`src/rtl/ft_pkg.sv`:
```
// Shared definitions for the FT2232H synchronous-FIFO controllers:
// default data width and the flush state machine encoding.
package ft_pkg;

  localparam int FT_DATA_WIDTH = 8;

  typedef enum logic [1:0] {
    ST_IDLE   = 2'd0,
    ST_ACTIVE = 2'd1,
    ST_FLUSH  = 2'd2
  } flush_state_e;

endpackage

```
`src/rtl/ft_tx_ctrl_if.sv`:
```
// Bus bundle between the transmit controller, the async FIFO read port
// and the FT2232H write side. The master is the controller.
interface ft_tx_ctrl_if import ft_pkg::*; #(
  parameter int DATA_WIDTH = FT_DATA_WIDTH
);

  logic                  fifo_empty;
  logic                  fifo_rden;
  logic [DATA_WIDTH-1:0] fifo_rddata;
  logic                  ft_txe_n;
  logic                  ft_suspend_n;
  logic                  ft_wr_n;
  logic [DATA_WIDTH-1:0] ft_data;
  logic                  ft_siwua_n;

  modport master (
    input  fifo_empty,
    input  fifo_rddata,
    input  ft_txe_n,
    input  ft_suspend_n,
    output fifo_rden,
    output ft_wr_n,
    output ft_data,
    output ft_siwua_n
  );

  modport slave (
    output fifo_empty,
    output fifo_rddata,
    output ft_txe_n,
    output ft_suspend_n,
    input  fifo_rden,
    input  ft_wr_n,
    input  ft_data,
    input  ft_siwua_n
  );

endinterface

```
`src/rtl/ft_skid_buf.sv`:
```
// Two-entry skid FIFO. Entry 0 is always the head. Push and pop may
// happen together, including when full, so a full buffer can stream.
module ft_skid_buf import ft_pkg::*; #(
  parameter int DATA_WIDTH = FT_DATA_WIDTH
) (
  input  logic                  clk_i,
  input  logic                  rst_i,
  input  logic                  push_i,
  input  logic [DATA_WIDTH-1:0] push_data_i,
  input  logic                  pop_i,
  output logic [DATA_WIDTH-1:0] head_o,
  output logic [1:0]            count_o
);

  logic [DATA_WIDTH-1:0] entry0_q, entry0_d;
  logic [DATA_WIDTH-1:0] entry1_q, entry1_d;
  logic [1:0]            count_q, count_d;
  logic                  do_push;
  logic                  do_pop;

  // Next-state for the two entries: pops shift entry 1 down, pushes fill the first free slot.
  always_comb begin
    entry0_d = entry0_q;
    entry1_d = entry1_q;
    count_d  = count_q;
    do_pop   = pop_i && (count_q != 2'd0);
    do_push  = push_i && ((count_q != 2'd2) || do_pop);
    case ({do_push, do_pop})
      2'b01: begin
        entry0_d = entry1_q;
        count_d  = count_q - 2'd1;
      end
      2'b10: begin
        if (count_q == 2'd0) entry0_d = push_data_i;
        else                 entry1_d = push_data_i;
        count_d = count_q + 2'd1;
      end
      2'b11: begin
        if (count_q == 2'd1) begin
          entry0_d = push_data_i;
        end else begin
          entry0_d = entry1_q;
          entry1_d = push_data_i;
        end
      end
      default: ;
    endcase
  end

  // Storage registers, cleared on reset so discarded bytes never reappear.
  always_ff @(posedge clk_i or posedge rst_i) begin
    if (rst_i) begin
      entry0_q <= '0;
      entry1_q <= '0;
      count_q  <= 2'd0;
    end else begin
      entry0_q <= entry0_d;
      entry1_q <= entry1_d;
      count_q  <= count_d;
    end
  end

  assign head_o  = entry0_q;
  assign count_o = count_q;

endmodule

```
`src/rtl/ft_tx_ctrl.sv`:
```
// Transmit controller: prefetches bytes from the async FIFO (1-cycle read
// latency), holds each byte on the FT2232H bus until accepted, and pulses
// SIWU# after an idle period to push partial USB packets to the host.
module ft_tx_ctrl import ft_pkg::*; #(
  parameter int DATA_WIDTH        = FT_DATA_WIDTH,
  parameter int FLUSH_IDLE_CYCLES = 64,
  parameter int CNT_WIDTH         = 32
) (
  input  logic                 clk_i,
  input  logic                 rst_i,
  input  logic                 enable_i,
  ft_tx_ctrl_if.master         bus,
  output logic [CNT_WIDTH-1:0] bytes_sent_o,
  output logic                 busy_o
);

  localparam int                IDLE_W   = $clog2(FLUSH_IDLE_CYCLES + 1);
  localparam logic [IDLE_W-1:0] IDLE_MAX = IDLE_W'(FLUSH_IDLE_CYCLES);

  logic                  out_valid_q, out_valid_d;
  logic [DATA_WIDTH-1:0] out_data_q, out_data_d;
  logic                  fifo_rden_q, fifo_rden_d;
  logic                  rd_pend_q, rd_pend_d;
  logic                  ft_wr_n_q, ft_wr_n_d;
  logic                  ft_siwua_n_q, ft_siwua_n_d;
  logic [CNT_WIDTH-1:0]  bytes_sent_q, bytes_sent_d;
  flush_state_e          state_q, state_d;
  logic [IDLE_W-1:0]     idle_cnt_q, idle_cnt_d;

  logic                  accept;
  logic                  skid_push;
  logic                  skid_pop;
  logic [DATA_WIDTH-1:0] skid_head;
  logic [1:0]            skid_count;
  logic [2:0]            level;

  // A byte leaves only when our strobe is low and the FT2232H has room at the same edge.
  assign accept = ~ft_wr_n_q & ~bus.ft_txe_n;

  assign busy_o = out_valid_q | (skid_count != 2'd0) | fifo_rden_q | rd_pend_q;

  ft_skid_buf #(
    .DATA_WIDTH (DATA_WIDTH)
  ) u_skid (
    .clk_i       (clk_i),
    .rst_i       (rst_i),
    .push_i      (skid_push),
    .push_data_i (bus.fifo_rddata),
    .pop_i       (skid_pop),
    .head_o      (skid_head),
    .count_o     (skid_count)
  );

  // Read issue: keep buffered bytes plus reads in flight within the three storage slots.
  always_comb begin
    level = {2'b0, out_valid_q} + {1'b0, skid_count} + {2'b0, fifo_rden_q}
          + {2'b0, rd_pend_q} - {2'b0, accept};
    fifo_rden_d = enable_i & bus.ft_suspend_n & ~bus.fifo_empty & (level < 3'd3);
    rd_pend_d   = fifo_rden_q;
  end

  // Output register refill: oldest byte (skid head) first, then the returning read data.
  always_comb begin
    skid_push   = 1'b0;
    skid_pop    = 1'b0;
    out_valid_d = out_valid_q;
    out_data_d  = out_data_q;
    if (!out_valid_q || accept) begin
      if (skid_count != 2'd0) begin
        out_valid_d = 1'b1;
        out_data_d  = skid_head;
        skid_pop    = 1'b1;
        skid_push   = rd_pend_q;
      end else if (rd_pend_q) begin
        out_valid_d = 1'b1;
        out_data_d  = bus.fifo_rddata;
      end else begin
        out_valid_d = 1'b0;
      end
    end else begin
      skid_push = rd_pend_q;
    end
    ft_wr_n_d    = ~(out_valid_d & enable_i & bus.ft_suspend_n);
    bytes_sent_d = bytes_sent_q + CNT_WIDTH'(accept);
  end

  // Flush FSM: count idle cycles after the last acceptance, strobe SIWU# once when drained.
  always_comb begin
    state_d    = state_q;
    idle_cnt_d = idle_cnt_q;
    case (state_q)
      ST_IDLE: begin
        if (accept) begin
          state_d    = ST_ACTIVE;
          idle_cnt_d = '0;
        end
      end
      ST_ACTIVE: begin
        if (accept) begin
          idle_cnt_d = '0;
        end else begin
          if (idle_cnt_q != IDLE_MAX) idle_cnt_d = idle_cnt_q + 1'b1;
          if ((idle_cnt_d == IDLE_MAX) && !busy_o) state_d = ST_FLUSH;
        end
      end
      ST_FLUSH: begin
        idle_cnt_d = '0;
        state_d    = accept ? ST_ACTIVE : ST_IDLE;
      end
      default: begin
        state_d    = ST_IDLE;
        idle_cnt_d = '0;
      end
    endcase
    ft_siwua_n_d = (state_d != ST_FLUSH);
  end

  // All controller state, cleared asynchronously so outputs drop to idle immediately.
  always_ff @(posedge clk_i or posedge rst_i) begin
    if (rst_i) begin
      out_valid_q  <= 1'b0;
      out_data_q   <= '0;
      fifo_rden_q  <= 1'b0;
      rd_pend_q    <= 1'b0;
      ft_wr_n_q    <= 1'b1;
      ft_siwua_n_q <= 1'b1;
      bytes_sent_q <= '0;
      state_q      <= ST_IDLE;
      idle_cnt_q   <= '0;
    end else begin
      out_valid_q  <= out_valid_d;
      out_data_q   <= out_data_d;
      fifo_rden_q  <= fifo_rden_d;
      rd_pend_q    <= rd_pend_d;
      ft_wr_n_q    <= ft_wr_n_d;
      ft_siwua_n_q <= ft_siwua_n_d;
      bytes_sent_q <= bytes_sent_d;
      state_q      <= state_d;
      idle_cnt_q   <= idle_cnt_d;
    end
  end

  assign bus.fifo_rden  = fifo_rden_q;
  assign bus.ft_wr_n    = ft_wr_n_q;
  assign bus.ft_data    = out_data_q;
  assign bus.ft_siwua_n = ft_siwua_n_q;
  assign bytes_sent_o   = bytes_sent_q;

endmodule

```
`src/flat_wrapper.sv`:
```
// flat-port wrapper written by rule: the top's interface ports become plain ports
module ft_tx_ctrl_flat import ft_pkg::*;
#(
  parameter int DATA_WIDTH        = FT_DATA_WIDTH,
  parameter int FLUSH_IDLE_CYCLES = 64,
  parameter int CNT_WIDTH         = 32
)
  (clk_i, rst_i, enable_i, bytes_sent_o, busy_o, bus_fifo_empty, bus_fifo_rddata, bus_ft_txe_n, bus_ft_suspend_n, bus_fifo_rden, bus_ft_wr_n, bus_ft_data, bus_ft_siwua_n);
  ft_tx_ctrl_if #(.DATA_WIDTH(DATA_WIDTH)) bus_i ();
  input  logic clk_i;
  input  logic rst_i;
  input  logic enable_i;
  output logic [CNT_WIDTH-1:0] bytes_sent_o;
  output logic busy_o;
  input wire logic [$bits(bus_i.fifo_empty)-1:0] bus_fifo_empty;
  input wire logic [$bits(bus_i.fifo_rddata)-1:0] bus_fifo_rddata;
  input wire logic [$bits(bus_i.ft_txe_n)-1:0] bus_ft_txe_n;
  input wire logic [$bits(bus_i.ft_suspend_n)-1:0] bus_ft_suspend_n;
  output wire logic [$bits(bus_i.fifo_rden)-1:0] bus_fifo_rden;
  output wire logic [$bits(bus_i.ft_wr_n)-1:0] bus_ft_wr_n;
  output wire logic [$bits(bus_i.ft_data)-1:0] bus_ft_data;
  output wire logic [$bits(bus_i.ft_siwua_n)-1:0] bus_ft_siwua_n;
  assign bus_i.fifo_empty = bus_fifo_empty;
  assign bus_i.fifo_rddata = bus_fifo_rddata;
  assign bus_i.ft_txe_n = bus_ft_txe_n;
  assign bus_i.ft_suspend_n = bus_ft_suspend_n;
  assign bus_fifo_rden = bus_i.fifo_rden;
  assign bus_ft_wr_n = bus_i.ft_wr_n;
  assign bus_ft_data = bus_i.ft_data;
  assign bus_ft_siwua_n = bus_i.ft_siwua_n;
  ft_tx_ctrl #(.DATA_WIDTH(DATA_WIDTH), .FLUSH_IDLE_CYCLES(FLUSH_IDLE_CYCLES), .CNT_WIDTH(CNT_WIDTH)) u_core (.clk_i(clk_i), .rst_i(rst_i), .enable_i(enable_i), .bus(bus_i), .bytes_sent_o(bytes_sent_o), .busy_o(busy_o));
endmodule
```
`config.mk`:
```
export PLATFORM = ihp-sg13g2
export DESIGN_NAME = ft_tx_ctrl_flat
export DESIGN_NICKNAME = d
export VERILOG_FILES = /design/src/rtl/ft_pkg.sv /design/src/rtl/ft_tx_ctrl_if.sv /design/src/rtl/ft_skid_buf.sv /design/src/rtl/ft_tx_ctrl.sv /design/src/flat_wrapper.sv
export SDC_FILE = /design/constraint.sdc
export NUM_CORES = 1
export LEC_CHECK = 0
export ABC_AREA = 1
export BUFFER_PORTS_ARGS = -buffer_cell sg13g2_buf_2
export CORE_MARGIN = 20
export CORE_UTILIZATION = 31
export DETAILED_ROUTE_END_ITERATION = 10
export GPL_TIMING_DRIVEN = 0
export PLACE_DENSITY = 0.57
export SETUP_SLACK_MARGIN = 0.02
export SYNTH_ARGS = -nofsm -noshare
export SYNTH_HDL_FRONTEND = slang
export SYNTH_SLANG_ARGS = --single-unit
```
`constraint.sdc`:
```
create_clock -name clk_i -period 2.79 [get_ports clk_i]
set_clock_uncertainty 0.2 [all_clocks]
set_input_delay 0.279 -clock clk_i [delete_from_list [all_inputs] [get_ports clk_i]]
set_output_delay 0.279 -clock clk_i [all_outputs]
set_load 0.03 [all_outputs]
```
==> parameters.txt, run 1 <==
Parameter                              Value

Setup path
  CP arrival ... 2460 ps
  Worst Setup Start Kind ... register
  Reg-to-Reg Start ... u_core.bytes_sent_o[0]
  Critical path peak fanout ... 5
  Critical-path cell list ... nand3_1, nor3_2, nand4_1, buf_2, nor3_2, nand4_1, nor3_2, nand4_1, nor3_2, nand4_1, buf_4, nor3_2, nand3_1, nand2_1
  Endpoint of the most critical register-to-register path ... u_core.bytes_sent_o[31]
  Critical path destination ... u_core.bytes_sent_o[31]
  Required time at the worst-slack endpoint ... around 2800 ps
  Crit path capture type ... register
  Number of cells on the worst reg-to-reg path ... 14
  Highest cell delay on the worst timing path ... approximately 200 ps
  Launching instance or port of the critical path ... u_core.bytes_sent_o[0]
  Type of the setup path with the least slack ... reg -> reg
  Cell type of the slowest stage on the worst timing path ... sg13g2_dfrbpq_1
  Cell with the most instances on the worst path ... sg13g2_nor3_2
  Slack of the worst reg-to-reg path ... 340 ps

Floorplan
  Die Outline Area ... approximately 0.032 mm²
  Area of the core ... ~0.018 mm²
  Boundary pin count ... 58
  Initial standard-cell utilization of the core ... 0.324
  Well-tap cell count ... 0
  Number of rows created at floorplan ... 35
  Horizontal die dimension ... between 150 and 200 µm
  Vertical extent of the die ... 178 µm

Cells and area
  Nets@finish ... between 400 and 500
  Commonest non-fill, non-tap cell in the layout ... sg13g2_dfrbpq_1
  Layout area overhead ... 24.6%
  Number of diodes ... 0
  Commonest cells after routing, fill and taps aside ... sg13g2_dfrbpq_1 (72), sg13g2_buf_2 (58), sg13g2_inv_1 (49)
  Util after Layout ... 0.404
  Proportion of layout cells with a drive suffix above 1 ... 0.174
  Final cell count without fillers ... 477

Global routing
  Global-route track usage on Metal3 ... 0.0814
  Fraction of Metal4 tracks used by global routing ... 0
  Total overflow reported by the global router ... 0
  First-pass GRT wire length ... about 18000 µm
  Global-route usage over all layers ... 0.0492
  Largest net degree at the start of global routing ... 17
  Vias in the first global route ... 2802
  Number of antenna violations at the first check in global routing ... 0
  GRT Metal2 Usage ... 0.120
  Layer with the highest usage after global routing ... Metal2

Pwr
  Lkg Pwr ... 720 nW
  Pwr per Cell Area ... 435 mW/mm²
  Worst IR Drop VDD ... between 0.003 and 0.004 V
  Total chip power ... ~3.2 mW

Clock network
  Max H-tree Level ... 4
  Root buffer selected by CTS ... sg13g2_buf_4
  Clock latency on the worst-skew pair ... 330 ps
  TritonCTS clock tree ... done
  TritonCTS sink count ... 72
  Register clock-pin slew on the reported worst setup and hold paths ... approximately 30 ps
  Number of buffers inserted during clock tree synthesis ... 17
  CTS Buffer Depth ... 2

STA
  Transition time at the pin with the least slew margin ... 331 ps
  Final Cycle Share ... 0.878
  Number of setup violations in the final report ... 0
  Count of endpoints failing hold in the final timing report ... 0
  Number of max-fanout violations in the final report ... 1
  Shortest clock period the worst path allows after layout ... between 2000 and 2500 ps
  Setup TNS ... 0 ps
  Slew Viols, Final ... 0
  Unrepaired setup endpoints after global routing ... no
  Worst relative slew slack ... 0.868
  Highest Clock Rate ... slightly above 0.4 GHz

Yosys
  Synthesis Warnings ... 1
  Cell area after technology mapping ... approximately 0.006 mm²
  Number of instances in the synthesized netlist ... 345
  Part of the Yosys area used for sequential elements ... 0.597
  Average instance area after synthesis ... roughly 17 µm²
  Syn nets ... approximately 360
  Distinct cell type count of the synthesized netlist ... 19
  Yosys reg bits ... around 70

Route
  Vias after detailed routing ... 2670
  Iter 0 DRT Violations ... 120
  Total routed wirelength ... between 10000 and 15000 µm
  Ratio of routed vias to standard cells ... ~5.6
  Average wire length per cell after detail routing ... around 23 µm
  Routed Antenna Nets ... 0
  1st-pass router iterations ... 4
  DRC viols ... 0

Run status
  Outcome ... finished with violations
  Failing checks ... max-fanout violations

Hold path
  Path type of the worst min-delay path ... reg -> reg
  Worst hold start ... u_core.bus.fifo_rden

Job
  Number of max-cap violations ... 0

Placement
  Dpl cells ... between 400 and 500
  Count of input and output buffers ... 57
  HPWL after detailed placement ... 8170 µm
  Global placement routability congestion ... ~0.50
[cell families (layout without fill, tap and decap cells)]
kind of cell / Yosys count / in the layout / share of synthesized area
simple gates: 128 / 128 / 0.183
flops: 72 / 72 / 0.597
compound gates: 70 / 70 / 0.108
buf+inv: 49 / 181 / 0.0476
xor+xnor: 26 / 26 / 0.0639
[worst min path at each step]
stage	cells after the start	end	slack, ps
finish	0	u_core.rd_pend_q	40
global placement	0	u_core.rd_pend_q	30
CTS	5	u_core.bytes_sent_o[3]	30
detailed placement	0	u_core.rd_pend_q	40
global route	0	u_core.rd_pend_q	50
floorplan	2	u_core.idle_cnt_q[6]	70
[power breakdown]
group / internal (mW) / switching (mW)
Clock: 0.440 / 0.288
Combinational: 0.246 / 0.399
Sequential: 1.73 / 0.0938
Total: 2.42 / 0.782
[stage by stage]
step / setup WS [ps] / instance area (µm²) / hold WS (ps)
6_report: 339 / 7360 / 39.2
5_1_grt: 48.7 / 7360 / 54.9
4_1_cts: 94.2 / 7250 / 33.2
3_5_place_dp: -360 / 6560 / 36.8
3_3_place_gp: -274 / 6420 / 28.0
2_1_floorplan: 196 / 5910 / 67.2
[layout make-up]
| cell class | count | area [µm²] |
|---|---|---|
| multi-input combinational | 224 | 2100 |
| clock inverter | 8 | 43.5 |
| sequential | 72 | 3530 |
| timing repair buffer | 107 | 1020 |
| inverter | 42 | 230 |
| fill | 1133 | 10900 |
| buffer | 7 | 50.8 |
| clock buffer | 17 | 392 |
[what timing repair did]
action / in CTS / in global routing
endpoints found under the setup margin: 8 / 10
hold buffers: 14 / 0
setup buffers: 3 / 14
gates resized for setup: 0 / 0
pin swaps: 4 / 8
gates cloned: 0 / 0
hold endpoints to repair: 27 / 0
[critical path: cells and delay by family, from the launching register on]
kind                   cells  cell delay (ps)
DFF                        1              200
and+or+nand+nor           12             1720
buffers and inverters      2              230
[synthesized netlist by cell type (all sizes together)]
cell    number  area (µm²)
dfrbpq      72        3530
inv         42         230
nor2        40         294
a21oi       38         345
nand2       33         240
o21ai       31         281
nor2b       19         172
xnor2       17         247
nand3       15         136
nor3        13         154
xor2         9         131
buf          7        50.8
nand4        5        54.4
nand2b       2        18.1
a221oi       1        14.5
nor4         1        10.9
[metal layers]
layer   part of all wire  wire, µm
Metal5            0.0014        16
Metal2              0.54      6020
Metal3              0.45      4980
Metal4            0.0084        93
[flip-flops by register name, summed over array words and instances (netlist names)]
signal                  flops
u_core.bus.fifo_rden        1
u_core.bus.ft_data          8
u_core.bus.ft_siwua_n       1
u_core.bus.ft_wr_n          1
u_core.bytes_sent_o        32
u_core.idle_cnt_q           7
u_core.out_valid_q          1
u_core.rd_pend_q            1
u_core.state_q              2
u_core.u_skid.count_o       2
u_core.u_skid.entry1_q      8
u_core.u_skid.head_o        8
Power figures use the tool's default switching activity.
==> run 2: changes to the inputs <==
- CELL_PAD_IN_SITES_DETAIL_PLACEMENT: default -> 1
- CELL_PAD_IN_SITES_GLOBAL_PLACEMENT: default -> 2
- CORE_UTILIZATION: 31 -> 35
- PLACE_DENSITY: 0.57 -> 0.84
==> run 2 against run 1 <==
The run still ends with max-fanout violations unresolved. Cell count fell by 1.7%. Combinational power rose by 2%. Fmax fell by 3.3%. First-iteration DRC count fell by 5.0%. Routed wire length rose by 8.1%. Die area fell by 8.9%. Global-route usage rose by 0.97 points. Final area fell by 1.1%. Sequential cell count did not move. Non-clock buffer count fell by 8.
==> parameters.txt, run 2 (synthesized netlist as in run 1, its figures left out) <==
Parameter                              Value

STA
  Slew Viols, Final ... 0
  Number of max-fanout violations in the final report ... 1
  Number of setup violations in the final report ... 0
  Worst hold margin ... about 13 ps
  Final Cycle Share ... 0.908
  Setup TNS ... 0 ps
  Worst relative slew slack ... 0.840
  Transition time at the pin with the least slew margin ... between 400 and 500 ps
  Count of endpoints failing hold in the final timing report ... 0
  Shortest clock period the worst path allows after layout ... between 2000 and 3000 ps
  Highest Clock Rate ... between 0.3 and 0.4 GHz

Cells and area
  Layout area overhead ... 23.2%
  Register cell area after layout ... 0.00353 mm²
  Max FFs per register ... 32
  Final cell count without fillers ... between 400 and 500
  Area of the multi-input gates ... around 0.0021 mm²
  Commonest cells after routing, fill and taps aside ... sg13g2_dfrbpq_1 (72), sg13g2_buf_2 (60), sg13g2_inv_1 (49)
  Number of diodes ... 0
  Commonest non-fill, non-tap cell in the layout ... sg13g2_dfrbpq_1
  Nets@finish ... around 480
  Fill cell instance count of the final layout ... between 1000 and 1500
  Proportion of layout cells with a drive suffix above 1 ... 0.179
  Util after Layout ... 0.450

Placement
  HPWL after detailed placement ... 8980 µm
  Global placement routability congestion ... 0.500
  Count of input and output buffers ... 57
  Dpl cells ... between 400 and 500

Route
  Vias after detailed routing ... 2657
  Total routed wirelength ... approximately 12000 µm
  Ratio of routed vias to standard cells ... 5.67
  1st-pass router iterations ... 4
  Iter 0 DRT Violations ... approximately 110
  DRC viols ... 0
  Routed Antenna Nets ... 0
  Average wire length per cell after detail routing ... roughly 26 µm

Hold path
  Hold path depth ... 3
  Path type of the worst min-delay path ... in -> reg

Floorplan
  Number of rows created at floorplan ... 33
  Well-tap cell count ... 0
  Horizontal die dimension ... ~170 µm
  Area of the core ... 0.0162 mm²
  Vertical extent of the die ... 170 µm
  Boundary pin count ... 58
  Die Outline Area ... between 0.02 and 0.03 mm²
  Initial standard-cell utilization of the core ... 0.365

Global routing
  Number of antenna violations at the first check in global routing ... 0
  Largest net degree at the start of global routing ... 17
  Total overflow reported by the global router ... 0
  Global-route usage over all layers ... 0.0589
  First-pass GRT wire length ... ~19000 µm
  Vias in the first global route ... just under 3000

Setup path
  Reg-to-Reg Start ... u_core.bytes_sent_o[0]
  Critical path destination ... u_core.bytes_sent_o[31]
  Endpoint of the most critical register-to-register path ... u_core.bytes_sent_o[31]
  Slack of the worst reg-to-reg path ... between 200 and 300 ps
  Number of cells on the worst reg-to-reg path ... 15
  Worst Setup Start Kind ... register
  Required time at the worst-slack endpoint ... between 2000 and 3000 ps
  Type of the setup path with the least slack ... reg -> reg
  CP arrival ... between 2000 and 3000 ps
  Critical path peak fanout ... 5
  Launching instance or port of the critical path ... u_core.bytes_sent_o[0]
  Crit path capture type ... register

Clock network
  Root buffer selected by CTS ... sg13g2_buf_4
  TritonCTS clock tree ... done
  Max H-tree Level ... 4
  Number of buffers inserted during clock tree synthesis ... 17
  TritonCTS sink count ... between 70 and 80
  CTS Buffer Depth ... 2
  Post-CTS Resized ... 0
  Register clock-pin slew on the reported worst setup and hold paths ... approximately 30 ps
  Clock latency on the worst-skew pair ... 330 ps

Run status
  Outcome ... finished with violations
  Failing checks ... max-fanout violations

Pwr
  Lkg Pwr ... approximately 550 nW
  Pwr per Cell Area ... 441 mW/mm²
  Worst IR Drop VDD ... between 0.005 and 0.006 V
  Total chip power ... 3.21 mW

Job
  Number of max-cap violations ... 0
run 2: cell types whose count changed in the layout (fill, tap and decap cells not counted):
| cell | before | now |
|---|---|---|
| sg13g2_buf_2 | 58 | 60 |
| sg13g2_dlygate4sd3_1 | 14 | 12 |
| sg13g2_buf_4 | 2 | 1 |
| sg13g2_buf_1 | 41 | 34 |
run 2: critical path: stages, from the launching register on:
cell and delay [ps]:
sg13g2_dfrbpq_1 200, sg13g2_nand3_1 150, sg13g2_nor3_2 170, sg13g2_nand4_1 140, sg13g2_buf_2 110, sg13g2_nor3_2 150
sg13g2_nand4_1 180, sg13g2_nor3_2 170, sg13g2_nand4_1 120, sg13g2_buf_2 120, sg13g2_nor3_2 150, sg13g2_nand4_1 150
sg13g2_buf_2 110, sg13g2_nor3_2 120, sg13g2_nand3_1 100, sg13g2_nand2_1 60
run 2: how the worst min path moves through the flow:
stage / from / end / slack [ps]
after CTS: bus_ft_txe_n / u_core.bytes_sent_o[1] / 6
after detailed placement: u_core.bus.fifo_rden / u_core.rd_pend_q / 50
final: bus_ft_txe_n / u_core.bytes_sent_o[0] / 10
after global placement: u_core.bus.fifo_rden / u_core.rd_pend_q / 30
after floorplan: u_core.idle_cnt_q[6] / u_core.idle_cnt_q[6] / 70
after global routing: bus_ft_txe_n / u_core.bytes_sent_o[0] / 10
run 2: where the power goes:
| part | internal, mW | total, mW | switching, mW |
|---|---|---|---|
| clock | 0.440 | 0.724 | 0.283 |
| sequential | 1.74 | 1.83 | 0.0968 |
| combinational | 0.244 | 0.656 | 0.412 |
run 2: area by class of cell:
type,instances,area share
flip-flops and latches,72,0.485
inverters,42,0.0317
clock buffers,17,0.0539
clock inverters,8,0.00598
multi-input cells,224,0.288
plain buffers,7,0.00698
repair buffers,99,0.129
run 2: timing repair:
action	CTS	global route
hold endpoints to repair	26	0
cloned	0	0
endpoints found under the setup margin	10	10
pin swaps	3	5
setup buffers	4	8
hold buffers	12	0
run 2: metrics by stage:
stage	instance area (µm²)	setup slack, ps
2_1_floorplan	5910	196
5_1_grt	7280	-16.8
4_1_cts	7220	43.1
3_3_place_gp	6420	-282
6_report	7280	257
3_5_place_dp	6550	-414
run 2: routing by layer:
metal   up-vias  wire [µm]  track usage
Metal1     1426          -            -
Metal2     1216       6760        0.152
Metal3       15       5160       0.0910
Metal4        0         82            0
Metal5        -          0            0
==> run 3: changes to the inputs <==
- GPL_ROUTABILITY_DRIVEN: default -> 1
- MAX_ROUTING_LAYER: default -> Metal4
- RECOVER_POWER: default -> 50
==> run 3 against run 2 <==
Non-clock buffer count unchanged. Critical endpoint unchanged. Final area down 0.80%. The flow still finishes with violations (max-fanout violations). Count of clock-buffer cells in the layout stayed put. Global-route usage is 2.3 points higher.
==> parameters.txt, run 3 (synthesized netlist as in run 1, its figures left out) <==
Parameter                              Value

STA
  Final Cycle Share ... 0.906
  Worst relative slew slack ... 0.839
  Worst setup margin ... 263 ps
  Setup TNS ... 0 ps
  Count of endpoints failing hold in the final timing report ... 0
  Slew Viols, Final ... 0
  Number of setup violations in the final report ... 0
  Number of max-fanout violations in the final report ... 1
  Shortest clock period the worst path allows after layout ... ~2500 ps
  Highest Clock Rate ... about 0.4 GHz
  Transition time at the pin with the least slew margin ... a little over 400 ps

Floorplan
  Vertical extent of the die ... around 170 µm
  Well-tap cell count ... 0
  Initial standard-cell utilization of the core ... 0.365
  Number of rows created at floorplan ... 33
  Die Outline Area ... around 0.029 mm²
  Horizontal die dimension ... 170 µm
  Area of the core ... around 0.016 mm²
  Boundary pin count ... 58

Cells and area
  Number of diodes ... 0
  Proportion of layout cells with a drive suffix above 1 ... 0.111
  Area of all placed cells without fillers ... just over 0.007 mm²
  Commonest cells after routing, fill and taps aside ... sg13g2_dfrbpq_1 (72), sg13g2_buf_1 (66), sg13g2_inv_1 (49)
  Layout area overhead ... 22.2%
  Util after Layout ... 0.447
  Nets@finish ... 477
  Commonest non-fill, non-tap cell in the layout ... sg13g2_dfrbpq_1
  Max FFs per register ... 32

Clock network
  Register clock-pin slew on the reported worst setup and hold paths ... around 30 ps
  Root buffer selected by CTS ... sg13g2_buf_4
  Clock latency on the worst-skew pair ... 330 ps
  Number of buffers inserted during clock tree synthesis ... 17
  Post-CTS Resized ... 0
  Max H-tree Level ... 4
  CTS Buffer Depth ... 2
  TritonCTS clock tree ... done
  TritonCTS sink count ... between 70 and 80

Setup path
  Slack of the worst reg-to-reg path ... 260 ps
  Crit path capture type ... register
  Type of the setup path with the least slack ... reg -> reg
  Reg-to-Reg Start ... u_core.bytes_sent_o[0]
  Critical path peak fanout ... 5
  Worst Setup Start Kind ... register
  Required time at the worst-slack endpoint ... between 2000 and 3000 ps
  CP arrival ... approximately 2500 ps
  Number of cells on the worst reg-to-reg path ... 15
  Endpoint of the most critical register-to-register path ... u_core.bytes_sent_o[31]

Route
  1st-pass router iterations ... 4
  DRC viols ... 0
  Average wire length per cell after detail routing ... 25.6 µm
  Total routed wirelength ... about 12000 µm
  Iter 0 DRT Violations ... just over 80
  Vias after detailed routing ... approximately 2700
  Routed Antenna Nets ... 0
  Ratio of routed vias to standard cells ... between 5 and 6

Pwr
  Lkg Pwr ... about 550 nW
  Pwr per Cell Area ... 442 mW/mm²
  Total chip power ... between 3 and 4 mW
  Worst IR Drop VDD ... 0.00454 V

Placement
  HPWL after detailed placement ... about 9000 µm
  Count of input and output buffers ... 57
  Global placement routability congestion ... 0.616
  Post-placement worst setup slack ... -414 ps
  Placed cell areas ... between 0.006 and 0.007 mm²

Global routing
  Vias in the first global route ... between 2000 and 3000
  Total overflow reported by the global router ... 0
  Global-route usage over all layers ... 0.0820
  Largest net degree at the start of global routing ... 17
  First-pass GRT wire length ... approximately 19000 µm
  Number of antenna violations at the first check in global routing ... 0

Job
  Number of max-cap violations ... 0

Hold path
  Worst hold start ... bus_ft_txe_n
  Hold worst-path end ... u_core.bytes_sent_o[0]
  Path type of the worst min-delay path ... in -> reg
  Hold path depth ... 3

Run status
  Failing checks ... max-fanout violations
  Outcome ... finished with violations
[run 3: how the worst max path moves through the flow]
stage / startpoint / endpoint / slack, ps / cells past startpoint
2_1_floorplan: u_core.bytes_sent_o[0] / u_core.bytes_sent_o[28] / 200 / 12
3_3_place_gp: bus_ft_txe_n / u_core.bytes_sent_o[28] / -280 / 14
3_5_place_dp: bus_ft_txe_n / u_core.bytes_sent_o[31] / -410 / 15
4_1_cts: u_core.bytes_sent_o[0] / u_core.bytes_sent_o[31] / 40 / 13
5_1_grt: u_core.bytes_sent_o[0] / u_core.bytes_sent_o[28] / -20 / 15
6_report: u_core.bytes_sent_o[0] / u_core.bytes_sent_o[31] / 260 / 15
[run 3: timing repair]
action / CTS / global route
pin swaps: 3 / 5
hold buffers: 12 / 0
setup endpoints to repair: 10 / 10
gates cloned: 0 / 0
setup buffers: 4 / 8
endpoints found under the hold margin: 26 / 0
[run 3: final cells by class]
class	count	area (µm²)
fill	1146	8950
clock inverter	8	43.5
multi-input combinational	224	2100
buffer	7	50.8
timing repair buffer	99	878
clock buffer	17	392
sequential	72	3530
inverter	42	230
[run 3: critical path, stage by stage, from the launching register on]
cell             delay (ps)
sg13g2_dfrbpq_1         200
sg13g2_nand3_1          140
sg13g2_nor3_2           170
sg13g2_nand4_1          140
sg13g2_buf_2            110
sg13g2_nor3_2           160
sg13g2_nand4_1          180
sg13g2_nor3_2           170
sg13g2_nand4_1          120
sg13g2_buf_2            110
sg13g2_nor3_2           150
sg13g2_nand4_1          150
sg13g2_buf_2            120
sg13g2_nor3_2           130
sg13g2_nand3_1          100
sg13g2_nand2_1           60
[run 3: where the power goes]
| group | switching, mW | internal, mW |
|---|---|---|
| clock | 0.283 | 0.440 |
| sequential | 0.0953 | 1.74 |
| combinational | 0.411 | 0.227 |
[run 3: per-stage QoR]
step	hold WS, ps	instances
after detailed placement	49.8	420
after CTS	6.49	461
after floorplan	67.2	345
after global placement	33.9	402
after global routing	11.0	469
final	12.6	469
[run 3: routing by layer]
metal,global-route usage,wire (µm),part of all wire,vias up
Metal5,-,0,0,-
Metal4,0,53,0.0044,0
Metal3,0.0908,5140,0.43,12
Metal2,0.152,6820,0.57,1224
Metal1,-,-,-,1424
